--- config.mk ---
export PLATFORM = ihp-sg13g2
export DESIGN_NAME = run_timer_flat
export DESIGN_NICKNAME = d
export VERILOG_FILES = /design/src/rtl/run_timer_if.sv /design/src/rtl/run_timer.sv /design/src/flat_wrapper.sv
export SDC_FILE = /design/constraint.sdc
export NUM_CORES = 1
export LEC_CHECK = 0
export BUFFER_PORTS_ARGS = -buffer_cell sg13g2_buf_2
export CAP_MARGIN = 10
export CORE_MARGIN = 24
export CORE_UTILIZATION = 48
export DETAILED_ROUTE_END_ITERATION = 10
export PLACE_DENSITY = 0.78
export SYNTH_ARGS = -nofsm -noshare
export SYNTH_HDL_FRONTEND = slang
export SYNTH_SLANG_ARGS = --single-unit
--- constraint.sdc ---
create_clock -name clk -period 1.4 [get_ports clk]
set_input_delay 0.28 -clock clk [delete_from_list [all_inputs] [get_ports clk]]
set_output_delay 0.28 -clock clk [all_outputs]
set_load 0.1 [all_outputs]
--- src/rtl/run_timer_if.sv ---
// run_timer_if: command/tick inputs and time/best outputs of the Runner elapsed-run timer.
//   tick_10ms  10 ms tick pulse from the divider (asynchronous to clk)
//   start      start/resume request
//   pause      pause request
//   stop       end of run
//   clear      return to idle and zero the time
//   time_bcd   {min_t,min_u,sec_t,sec_u,cs_t,cs_u}, 4 bits per BCD digit
//   running    1 while the timer is in the running state
//   overflow   sticky saturation flag
//   best_bcd   best finished time, same digit format as time_bcd
//   new_best   one-clk pulse when best_bcd is updated
// master: the controller driving commands; slave: the timer itself.
interface run_timer_if;
    logic        tick_10ms;
    logic        start;
    logic        pause;
    logic        stop;
    logic        clear;
    logic [23:0] time_bcd;
    logic        running;
    logic        overflow;
    logic [23:0] best_bcd;
    logic        new_best;

    modport master (
        output tick_10ms, start, pause, stop, clear,
        input  time_bcd, running, overflow, best_bcd, new_best
    );

    modport slave (
        input  tick_10ms, start, pause, stop, clear,
        output time_bcd, running, overflow, best_bcd, new_best
    );
endinterface

--- src/rtl/run_timer.sv ---
// run_timer: elapsed-run timer for the Runner game.
// Synchronises the 10 ms divider tick, edge-detects it into a one-clk tick and counts it
// in BCD MM:SS.CC under a start/pause/stop/clear FSM. Optionally keeps the best
// (lowest) finished, non-overflowed run time.
// Ports:
//   clk     system clock
//   reset   asynchronous, active-high reset
//   io_bus  run_timer_if.slave (tick_10ms, start, pause, stop, clear in;
//           time_bcd, running, overflow, best_bcd, new_best out)
// Parameters:
//   SYNC_STAGES  synchroniser depth on tick_10ms (2..4)
//   MAX_MIN      minute value at which the count saturates (0..59)
// Configuration macro:
//   BEST_TIME_EN  defined: best-time register, comparator and new_best pulse are built.
//                 undefined: best_bcd reads 0 and new_best stays 0.
module run_timer #(
    parameter int unsigned SYNC_STAGES = 2,
    parameter int unsigned MAX_MIN     = 59
) (
    input logic         clk,
    input logic         reset,
    run_timer_if.slave  io_bus
);

    localparam logic [3:0]  MAX_MIN_T = 4'(MAX_MIN / 10);
    localparam logic [3:0]  MAX_MIN_U = 4'(MAX_MIN % 10);
    localparam logic [23:0] SAT_VALUE = {MAX_MIN_T, MAX_MIN_U, 4'd5, 4'd9, 4'd9, 4'd9};

    typedef enum logic [1:0] {StIdle, StRunning, StPaused, StStopped} state_e;

    logic [SYNC_STAGES-1:0] r_sync;
    logic                   r_tick_prev;
    logic                   w_tk;
    logic                   w_sat;
    state_e                 r_state;
    logic [23:0]            r_time;
    logic                   r_running;
    logic                   r_overflow;

    // BCD increment with digit-wise carry; minutes never pass 59 because of saturation.
    function automatic logic [23:0] bcd_inc(input logic [23:0] t);
        logic [23:0] n;
        n = t;
        if (t[3:0] != 4'd9) begin
            n[3:0] = t[3:0] + 4'd1;
        end else begin
            n[3:0] = 4'd0;
            if (t[7:4] != 4'd9) begin
                n[7:4] = t[7:4] + 4'd1;
            end else begin
                n[7:4] = 4'd0;
                if (t[11:8] != 4'd9) begin
                    n[11:8] = t[11:8] + 4'd1;
                end else begin
                    n[11:8] = 4'd0;
                    if (t[15:12] != 4'd5) begin
                        n[15:12] = t[15:12] + 4'd1;
                    end else begin
                        n[15:12] = 4'd0;
                        if (t[19:16] != 4'd9) begin
                            n[19:16] = t[19:16] + 4'd1;
                        end else begin
                            n[19:16] = 4'd0;
                            n[23:20] = t[23:20] + 4'd1;
                        end
                    end
                end
            end
        end
        return n;
    endfunction

    // Tick synchroniser and rising-edge detect: one tk per pulse whatever its width.
    always_ff @(posedge clk or posedge reset) begin
        if (reset) begin
            r_sync      <= '0;
            r_tick_prev <= 1'b0;
        end else begin
            r_sync      <= {r_sync[SYNC_STAGES-2:0], io_bus.tick_10ms};
            r_tick_prev <= r_sync[SYNC_STAGES-1];
        end
    end

    assign w_tk  = r_sync[SYNC_STAGES-1] & ~r_tick_prev;
    assign w_sat = (r_time == SAT_VALUE);

    // Control FSM with registered outputs. Commands take precedence over a coincident tk,
    // so a tick arriving with stop/pause/clear/start-from-idle-or-paused is dropped.
    always_ff @(posedge clk or posedge reset) begin
        if (reset) begin
            r_state    <= StIdle;
            r_time     <= '0;
            r_running  <= 1'b0;
            r_overflow <= 1'b0;
        end else if (io_bus.clear) begin
            r_state    <= StIdle;
            r_time     <= '0;
            r_running  <= 1'b0;
            r_overflow <= 1'b0;
        end else begin
            case (r_state)
                StIdle: begin
                    if (io_bus.start) begin
                        r_state   <= StRunning;
                        r_running <= 1'b1;
                    end
                end
                StRunning: begin
                    if (io_bus.stop) begin
                        r_state   <= StStopped;
                        r_running <= 1'b0;
                    end else if (io_bus.pause) begin
                        r_state   <= StPaused;
                        r_running <= 1'b0;
                    end else if (w_tk) begin
                        if (w_sat) begin
                            r_overflow <= 1'b1;
                        end else begin
                            r_time <= bcd_inc(r_time);
                        end
                    end
                end
                StPaused: begin
                    if (io_bus.stop) begin
                        r_state <= StStopped;
                    end else if (io_bus.start) begin
                        r_state   <= StRunning;
                        r_running <= 1'b1;
                    end
                end
                StStopped: begin
                    // Only clear leaves this state.
                end
                default: begin
                    r_state   <= StIdle;
                    r_running <= 1'b0;
                end
            endcase
        end
    end

    assign io_bus.time_bcd = r_time;
    assign io_bus.running  = r_running;
    assign io_bus.overflow = r_overflow;

`ifdef BEST_TIME_EN
    logic        w_to_stopped;
    logic [23:0] r_best;
    logic        r_best_valid;
    logic        r_new_best;

    // Same condition the FSM uses to enter StStopped; the time is frozen that cycle.
    assign w_to_stopped = !io_bus.clear && io_bus.stop &&
                          ((r_state == StRunning) || (r_state == StPaused));

    // Plain unsigned compare orders packed BCD values correctly.
    always_ff @(posedge clk or posedge reset) begin
        if (reset) begin
            r_best       <= '0;
            r_best_valid <= 1'b0;
            r_new_best   <= 1'b0;
        end else begin
            r_new_best <= 1'b0;
            if (w_to_stopped && !r_overflow && (!r_best_valid || (r_time < r_best))) begin
                r_best       <= r_time;
                r_best_valid <= 1'b1;
                r_new_best   <= 1'b1;
            end
        end
    end

    assign io_bus.best_bcd = r_best;
    assign io_bus.new_best = r_new_best;
`else
    assign io_bus.best_bcd = 24'h0;
    assign io_bus.new_best = 1'b0;
`endif

endmodule

--- src/flat_wrapper.sv ---
// flat-port wrapper written by rule: the top's interface ports become plain ports
module run_timer_flat 
#(
    parameter int unsigned SYNC_STAGES = 2,
    parameter int unsigned MAX_MIN     = 59
)
  (clk, reset, io_bus_tick_10ms, io_bus_start, io_bus_pause, io_bus_stop, io_bus_clear, io_bus_time_bcd, io_bus_running, io_bus_overflow, io_bus_best_bcd, io_bus_new_best);
  run_timer_if io_bus_i ();
  input logic clk;
  input logic reset;
  input wire logic [$bits(io_bus_i.tick_10ms)-1:0] io_bus_tick_10ms;
  input wire logic [$bits(io_bus_i.start)-1:0] io_bus_start;
  input wire logic [$bits(io_bus_i.pause)-1:0] io_bus_pause;
  input wire logic [$bits(io_bus_i.stop)-1:0] io_bus_stop;
  input wire logic [$bits(io_bus_i.clear)-1:0] io_bus_clear;
  output wire logic [$bits(io_bus_i.time_bcd)-1:0] io_bus_time_bcd;
  output wire logic [$bits(io_bus_i.running)-1:0] io_bus_running;
  output wire logic [$bits(io_bus_i.overflow)-1:0] io_bus_overflow;
  output wire logic [$bits(io_bus_i.best_bcd)-1:0] io_bus_best_bcd;
  output wire logic [$bits(io_bus_i.new_best)-1:0] io_bus_new_best;
  assign io_bus_i.tick_10ms = io_bus_tick_10ms;
  assign io_bus_i.start = io_bus_start;
  assign io_bus_i.pause = io_bus_pause;
  assign io_bus_i.stop = io_bus_stop;
  assign io_bus_i.clear = io_bus_clear;
  assign io_bus_time_bcd = io_bus_i.time_bcd;
  assign io_bus_running = io_bus_i.running;
  assign io_bus_overflow = io_bus_i.overflow;
  assign io_bus_best_bcd = io_bus_i.best_bcd;
  assign io_bus_new_best = io_bus_i.new_best;
  run_timer #(.SYNC_STAGES(SYNC_STAGES), .MAX_MIN(MAX_MIN)) u_core (.clk(clk), .reset(reset), .io_bus(io_bus_i));
endmodule
==> metrics.csv, run 1 <==
metric,value,unit
hp-start,io_bus_tick_10ms,
ys_warn_count,1,
grt_antenna_before_repair,0,
avgSynthCellArea,15.1,µm²
start_util,51.3,%
timing.rr.end,u_core.io_bus.time_bcd[18],
place_ws,0.0265,ns
antenna_cells,0,
fin_skew,0.00850,ns
path_class,register to register,
final_util,61.1,%
gp_congestion,0.520,
fin_hold_ws,0.147,ns
p_leak,178,nW
synthFlopType,dfrbpq_1,
nets,299,
fp-row-count,21,
via_per_inst,5.66,
critPathLaunchType,register,
hp-class,input port to register,
die_h,132,µm
die_area,0.0175,mm²
reg2reg_depth,6,
finalMaxSlewViolations,0,
fmax,769,MHz
ir_worst_vdd,0.00317,V
wl_metal2,3.42,mm
ys_seq_area_share,44.4,%
max_stage_delay,0.22,ns
syn_inst,226,
path_delay_family,simple AND/OR/NAND/NOR gates,
grt_pass1_wl,10.9,mm
drc,0,
antenna_left,0,
hold_viol_final,0,
clock-sinks,31,
highest_layer,Metal4,
yosysTopAreaCellShare,44.4,%
worstPathBufferInverterCount,1,
ys_ff_latch,31,
wl_metal4,91,µm
ios,58,
grt_max_degree,9,
slew_headroom,91.1,%
fill_cells,368,
tapCellCount,0,
grt_pass1_vias,1747,
min_period,1.30,ns
finalPower,1.89,mW
clockRootBuffer,buf_4,
fp.dieW,132,µm
worst_slack,0.0995,ns
cts_buffers,9,
cap_violations,0,
clk_path_buf_depth,2,
drv_fanout,0,
r2r-start,u_core.io_bus.time_bcd[7],
timing.setup.tns,0,ns
ff2ff_setup_slack,0.1,ns
synthesis.area,0.00342,mm²
hpwl,5.42,mm
status,completed,
ctsHoldBuffers,0,
cp_slowest_cell,or3_1,
grt_use_total,5.52,%
core_area,0.00667,mm²
path_cells,nor2b_1 -> nand2b_1 -> or3_1 -> buf_1 -> nor3_2 -> mux2_1,
cts.reportedPaths.clkPinSlew,0.04,ns
p_per_area,464,mW/mm²
metal3_length,3.27,mm
crit_path_end_kind,register,
synth_area_leaders,"dfrbpq_1 44%, buf_1 6.6%, mux2_1 4.8%",
critPathMaxFanout,7,
cts_tree,done,
yosysTopAreaCell,dfrbpq_1,
h-tree-depth,3,
synth_cell_types,32,
grt-ovfl-total,0,
min_delay_path_depth,1,
min_period_over_period,92.9,%
clkLatencyLatePin,0.22,ns
required,1.50,ns
wl_per_cell,23.1,µm
drtPass1Iterations,4,
io_buffer_count,32,
min_to,u_core.r_sync[0],
drive_gt1_share,26.2,%
worst_pin_slew,0.224,ns
drt_wl_total,6.79,mm
finalSetupViolCount,0,
drtIter0Drc,73,
cp.arrival,1.40,ns
vias,1665,
rsz0062_at_grt,true,
areaGrowthSynthToFinish,18.9,%
worst register-to-register path, stage by stage (launching register included):
cell	delay, ns
dfrbpq_2	0.21
nor2b_1	0.16
nand2b_1	0.15
or3_1	0.22
buf_1	0.16
nor3_2	0.10
mux2_1	0.18
state kept, by name, summed over array words and instances (netlist names):
| name | cells |
|---|---|
| u_core.io_bus.time_bcd | 24 |
| u_core.r_tick_prev | 1 |
| u_core.r_sync | 2 |
| u_core.r_state | 2 |
| u_core.io_bus.running | 1 |
| u_core.io_bus.overflow | 1 |
cell type report:
cell class / count / area (µm²) / share of cell area (%)
clock inverters: 1 / 5.44 / 0.134
tie cells: 25 / 181 / 4.46
clock buffers: 12 / 152 / 3.74
inverters: 11 / 59.9 / 1.47
repair buffers: 65 / 541 / 13.3
flip-flops and latches: 31 / 1560 / 38.3
multi-input cells: 149 / 1570 / 38.6
stage by stage:
| stage | std cells | cell area (µm²) |
|---|---|---|
| after floorplan | 250 | 3650 |
| after global placement | 280 | 3900 |
| after detailed placement | 280 | 3900 |
| after CTS | 293 | 4060 |
| after global routing | 294 | 4070 |
| final | 294 | 4070 |
logic make-up (layout without fill, tap and decap cells):
logic type	after synthesis	in the layout	synth area share, %
and+or+nand+nor	103	103	30.4
buffers and inverters	45	89	9.70
AOI/OAI and AO/OA	34	34	9.33
DFF	31	31	44.4
muxes	9	9	4.77
xor gates and xnor gates	3	3	1.27
other	1	25	0.212
cells in the mapped netlist, types with 2 or more instances:
master and n:
a21oi_1 14, and2_1 3, and4_1 5, buf_1 31
dfrbpq_1 31, inv_1 11, mux2_1 9, nand2_1 9
nand2b_1 7, nand3_1 7, nand4_1 6, nor2_1 19
nor2b_1 12, nor3_1 11, nor3_2 2, nor4_1 2
nor4_2 3, o21ai_1 17, or2_1 2, or3_1 8
or4_1 5, xor2_1 2
per-layer routing:
metal / up-vias / global-route usage [%]
Metal1: 892 / -
Metal2: 754 / 13.1
Metal5: - / 0
Metal3: 19 / 9.38
Metal4: 0 / 0
how the worst max path moves through the flow:
stage                              start                    endpoint  cells after the start
2_1_floorplan  u_core.io_bus.time_bcd[1]  u_core.io_bus.time_bcd[20]                      7
3_3_place_gp                io_bus_pause  u_core.io_bus.time_bcd[22]                      7
3_5_place_dp                io_bus_pause   u_core.io_bus.time_bcd[9]                      7
4_1_cts        u_core.io_bus.time_bcd[1]   u_core.io_bus.time_bcd[0]                      7
5_1_grt        u_core.io_bus.time_bcd[1]  u_core.io_bus.time_bcd[14]                      7
6_report       u_core.io_bus.time_bcd[7]  u_core.io_bus.time_bcd[18]                      6
power breakdown:
part | internal [mW] | total [mW] | switching, mW
logic | 0.0210 | 0.199 | 0.178
clock network | 0.261 | 0.478 | 0.217
registers | 1.21 | 1.21 | 0.00565
placed cells by master (no fill, tap or decap):
cell type / instances
nor4_2: 3
tielo: 25
nor3_1: 10
nand4_1: 6
a22oi_1: 1
nand3_1: 7
nor4_1: 2
nor3_2: 3
inv_1: 12
and2_1: 3
nor2_1: 19
dfrbpq_2: 22
nor2_2: 1
mux2_1: 9
nand2b_1: 7
dfrbpq_1: 9
a21o_1: 1
nor2b_2: 1
a21oi_1: 14
xor2_1: 2
and4_1: 5
buf_4: 9
or4_1: 5
o21ai_1: 17
xnor2_1: 1
buf_1: 30
or3_1: 8
buf_2: 38
or2_1: 2
a221oi_1: 1
nor2b_1: 12
nand2_1: 9
what timing repair did:
action,in CTS,in global routing
gates resized for setup,0,1
setup endpoints to repair,0,6
setup buffers,0,1
Note: power is estimated with default switching activity, not from simulation.
==> run 2, diff against run 1 <==
==> constraint.sdc (replaced) <==
create_clock -name clk -period 1.4 [get_ports clk]
set_input_delay 0.14 -clock clk [delete_from_list [all_inputs] [get_ports clk]]
set_output_delay 0.14 -clock clk [all_outputs]
set_load 0.1 [all_outputs]
==> metrics.csv, run 2 (synthesized netlist as in run 1, its figures left out) <==
metric,value,unit,change
swShare,21.3,%,+0.11 points
cp.arrival,1.43,ns,+0.03 ns
cts_buffers,9,,unchanged
crit_path_end_kind,register,,
path_cells,nand2b_1 -> or4_1 -> nor4_2 -> buf_2 -> nor3_1 -> mux2_1,,
critPathMaxFanout,6,,-1
power.internal,1.49,mW,about the same
hpwl,5.34,mm,-1.4%
areaGrowthSynthToFinish,17.8,%,
finalSetupViolCount,0,,unchanged
min_period,1.32,ns,+0.0189 ns
grt_pass1_vias,1645,,-5.8%
finalMaxSlewViolations,0,,unchanged
hp-class,input port to register,,
final_util,60.5,%,-0.60 points
critPathLaunchType,register,,
grt_use_total,5.51,%,-0.017 points
ios,58,,unchanged
rsz0062_at_grt,false,,
grt_antenna_before_repair,0,,unchanged
max_stage_delay,0.28,ns,+0.06 ns
comb_power_share,10.4,%,about the same
vias,1630,,-2.1%
ir_worst_vdd,0.00230,V,-27%
gp_congestion,0.526,,+1.2%
clockRootBuffer,buf_4,,
switchingPower,0.402,mW,+0.55%
wl_per_cell,23.8,µm,+3.0%
clk_path_buf_depth,2,,unchanged
drive_gt1_share,27.2,%,+0.99 points
fin_hold_ws,0.119,ns,-0.0274 ns
nets,292,,-2.3%
largest_reg_flops,24,,unchanged
cts.reportedPaths.clkPinSlew,0.04,ns,about the same
antenna_left,0,,unchanged
fp-row-count,21,,unchanged
cp_slowest_cell,or4_1,,
slew_headroom,87.7,%,-3.4 points
finalPower,1.89,mW,about the same
cts_tree,done,,
start_util,51.3,%,unchanged
drtIter0Drc,131,,+79%
tapCellCount,0,,unchanged
fmax,758,MHz,-1.4%
drt_wl_total,6.82,mm,+0.55%
core_area,0.00667,mm²,unchanged
min_period_over_period,94.2,%,+1.4 points
hold_viol_final,0,,unchanged
status,completed,,
clkLatencyLatePin,0.23,ns,about the same
grt_pass1_wl,10.6,mm,-3.2%
fp.dieW,132,µm,unchanged
clock-sinks,31,,unchanged
fin_skew,0.00975,ns,+0.00125 ns
fill_cells,381,,+3.5%
h-tree-depth,3,,unchanged
io_buffer_count,32,,unchanged
drc,0,,unchanged
cap_violations,0,,unchanged
pwr-share-clk,25.4,%,about the same
required,1.51,ns,about the same
layout_common_cells,"38 x buf_2, 25 x tielo, 22 x buf_1, 22 x dfrbpq_2, 19 x nor2_1",,
drv_fanout,0,,unchanged
die_area,0.0175,mm²,unchanged
path_class,register to register,,
die_h,132,µm,unchanged
grt_max_degree,9,,unchanged
drtPass1Iterations,4,,unchanged
grt-ovfl-total,0,,unchanged
via_per_inst,5.68,,+0.29%
p_leak,178,nW,about the same
pwr-share-seq,64.2,%,about the same
p_per_area,469,mW/mm²,+1.0%
antenna_cells,0,,unchanged
layout_commonest_cell,buf_2,,
worst_pin_slew,0.308,ns,+0.0843 ns
[run 2: per-layer routing]
| metal | routed length (µm) | track usage [%] | vias up | part of all wire (%) |
|---|---|---|---|---|
| Metal5 | 0 | 0 | - | 0 |
| Metal4 | 102 | 0 | 0 | 1.5 |
| Metal3 | 3180 | 8.80 | 23 | 47 |
| Metal2 | 3540 | 13.8 | 729 | 52 |
| Metal1 | - | - | 878 | - |
[run 2: final cells by class]
class	instances	area, µm²	area share, %
tie	25	181	4.50
clock buffer	12	152	3.78
inverter	11	59.9	1.49
multi-input combinational	149	1570	39.1
sequential	31	1560	38.7
timing repair buffer	58	499	12.4
clock inverter	1	5.44	0.135
[run 2: power groups by stage]
stage	combinational, mW	clock, mW	sequential, mW
finish	0.196	0.481	1.21
global route	0.206	0.543	1.21
CTS	0.193	0.493	1.21
detailed placement	0.191	0	1.23
global placement	0.190	0	1.23
floorplan	0.173	0	1.24
[run 2: stage by stage]
stage          setup TNS (ns)  area (µm²)  instances  setup WS, ns
3_5_place_dp                0        3830        270        0.0790
5_1_grt                     0        4030        287      0.000773
2_1_floorplan         -0.0893        3650        250       -0.0174
6_report                    0        4030        287        0.0806
3_3_place_gp                0        3830        270         0.113
4_1_cts                     0        4000        284        0.0549
[run 2: timing repair]
action                                  CTS  global route
setup buffers                             0             3
endpoints found under the hold margin     1             0
gates resized for setup                   0             3
hold buffers                              1             0
endpoints found under the setup margin    0             8
[run 2: critical path, delay by kind of cell (launching register included)]
| kind | cells | cell delay [ns] |
|---|---|---|
| flip-flops | 1 | 0.21 |
| multiplexers | 1 | 0.13 |
| AND/OR/NAND/NOR | 4 | 0.71 |
| buffers and inverters | 1 | 0.15 |
[run 2: path summary, 6_finish.rpt]
path / start / to / depth (start not counted) / slack [ns]
setup / recovery: u_core.io_bus.time_bcd[18] / u_core.io_bus.time_bcd[2] / 6 / 0.08
hold / removal: io_bus_start / u_core.io_bus.running / 3 / 0.12
setup reg to reg: u_core.io_bus.time_bcd[18] / u_core.io_bus.time_bcd[2] / 6 / 0.08
hold reg to reg: u_core.r_sync[0] / u_core.r_sync[1] / 0 / 0.20
max in group asynchronous: reset / u_core.io_bus.time_bcd[11] / 4 / 0.79
min in group asynchronous: reset / u_core.io_bus.time_bcd[8] / 2 / 0.22
==> run 3, diff against run 2 <==
==> constraint.sdc (replaced) <==
create_clock -name clk -period 1.07 [get_ports clk]
set_input_delay 0.107 -clock clk [delete_from_list [all_inputs] [get_ports clk]]
set_output_delay 0.107 -clock clk [all_outputs]
set_load 0.1 [all_outputs]
==> metrics.csv, run 3 (synthesized netlist as in run 1, its figures left out) <==
metric,value,unit,change
grt_antenna_before_repair,0,,unchanged
nets,351,,+20%
cap_violations,0,,unchanged
violations,negative setup slack,,
ir_worst_vdd,0.00516,V,+120%
final_util,69.8,%,+9.3 points
min_period_over_period,114,%,+19 points
crit_path_end_kind,register,,
r2r-start,u_core.r_tick_prev,,
worst_pin_slew,0.223,ns,-0.0853 ns
reg2reg_depth,7,,+1
h-tree-depth,3,,unchanged
vias,1906,,+17%
hpwl,5.93,mm,+11%
path_cells,nor2_2 -> nand4_1 -> buf_2 -> or3_2 -> buf_1 -> nor4_2 -> mux2_1,,
grt_use_total,6.26,%,+0.75 points
switchingPower,0.540,mW,+34%
clkLatencyLatePin,0.22,ns,about the same
die_h,132,µm,unchanged
p_leak,150,nW,-16%
drtPass1Iterations,4,,unchanged
path_class,register to register,,
cts_buffers,9,,unchanged
ff2ff_setup_slack,-0.15,ns,-0.23 ns
startpoint,u_core.r_tick_prev,,
drv_fanout,0,,unchanged
fmax,823,MHz,+8.6%
clockRootBuffer,buf_4,,
ios,58,,unchanged
drtIter0Drc,129,,-1.5%
cp.arrival,1.32,ns,-0.11 ns
fin_skew,0.00932,ns,-0.000436 ns
min_period,1.22,ns,-0.104 ns
core_area,0.00667,mm²,unchanged
drc,0,,unchanged
grt_max_degree,9,,unchanged
clk_path_buf_depth,2,,unchanged
required,1.17,ns,-0.34 ns
place_ws,-0.194,ns,-0.273 ns
antenna_left,0,,unchanged
fin_hold_ws,0.0850,ns,-0.0343 ns
critPathLaunchType,register,,
max_stage_delay,0.23,ns,-0.05 ns
pwr-share-seq,63.0,%,-1.2 points
timing.setup.tns,-2.02,ns,-2.02 ns
critPathMaxFanout,5,,-1
areaGrowthSynthToFinish,35.9,%,
rsz0062_at_grt,true,,
start_util,51.3,%,unchanged
cts.reportedPaths.clkPinSlew,0.04,ns,about the same
fp.dieW,132,µm,unchanged
antenna_cells,0,,unchanged
drive_gt1_share,31.0,%,+3.9 points
wl_per_cell,22.7,µm,-4.7%
fp-row-count,21,,unchanged
critical_path.endpoint,u_core.io_bus.time_bcd[21],,
drt_wl_total,7.89,mm,+16%
via_per_inst,5.48,,-3.6%
timing.rr.end,u_core.io_bus.time_bcd[21],,
layout_commonest_cell,buf_1,,
tapCellCount,0,,unchanged
worst_slack,-0.145,ns,-0.226 ns
grt-ovfl-total,0,,unchanged
grt_pass1_wl,12.2,mm,+15%
hp-class,input port to register,,
die_area,0.0175,mm²,unchanged
gp_congestion,0.549,,+4.3%
hold_viol_final,0,,unchanged
finalSetupViolCount,22,,+22
clock-sinks,31,,unchanged
finalMaxSlewViolations,0,,unchanged
io_buffer_count,32,,unchanged
cts_tree,done,,
comb_power_share,10.8,%,+0.4 points
power.internal,1.97,mW,+33%
cp_slowest_cell,or3_2,,
layout_common_cells,"71 x buf_1, 44 x buf_2, 25 x tielo",,
largest_reg_flops,24,,unchanged
slew_headroom,91.1,%,+3.4 points
status,"finished, violations left",,
grt_pass1_vias,1932,,+17%
pwr-share-clk,26.2,%,+0.8 points
swShare,21.5,%,+0.21 points
p_per_area,541,mW/mm²,+15%
run 3: cell count changes in the layout (fill, tap and decap cells not counted), sizes merged:
cell,before,now
buf,69,130
run 3: layout make-up:
cell class,instances,area (µm²)
clock buffer,14,167
clock inverter,1,5.44
fill,340,2020
inverter,11,59.9
multi-input combinational,149,1670
sequential,31,1560
tie,25,181
timing repair buffer,117,1010
run 3: stage by stage:
| stage | area, µm² | instances | power (mW) |
|---|---|---|---|
| final | 4650 | 348 | 2.52 |
| after global routing | 4650 | 348 | 2.60 |
| after floorplan | 3650 | 250 | 1.84 |
| after global placement | 4200 | 318 | 1.86 |
| after detailed placement | 4200 | 318 | 1.86 |
| after CTS | 4590 | 347 | 2.52 |
run 3: critical path, delay by kind of cell, from the launching register on:
kind	cells	cell delay (ns)
AND/OR/NAND/NOR	4	0.52
buffers and inverters	2	0.21
flip-flops	1	0.18
multiplexers	1	0.18
run 3: what timing repair did:
item                                   4_1_cts  5_1_grt
pin swaps                                   27       17
setup endpoints to repair                   23       25
endpoints found under the hold margin        1        0
setup buffers                               18        4
resized for setup                           21       13
hold buffers                                 1        0
run 3: how the worst min path moves through the flow:
stage                           startpoint                     to  slack, ns  cells past startpoint
after CTS                     io_bus_start  u_core.io_bus.running       0.08                      3
after floorplan           io_bus_tick_10ms       u_core.r_sync[0]       0.14                      0
after detailed placement  u_core.r_sync[0]       u_core.r_sync[1]       0.19                      0
after global routing          io_bus_start  u_core.io_bus.running       0.09                      3
after global placement    u_core.r_sync[0]       u_core.r_sync[1]       0.18                      0
final                         io_bus_start  u_core.io_bus.running       0.09                      3
run 3: layer usage:
metal   GRT usage [%]  vias up  routed length (µm)
Metal1              -      999                   -
Metal4          0.315        0                 203
Metal2           14.9      860                4000
Metal3           10.4       47                3680
Metal5              0        -                   0
run 3: power by group through the flow:
stage	Sequential (mW)	Combinational, mW	Clock, mW
after floorplan	1.62	0.226	0
after global placement	1.60	0.258	0
after detailed placement	1.60	0.259	0
after CTS	1.58	0.265	0.669
after global routing	1.58	0.288	0.732
final	1.59	0.271	0.658
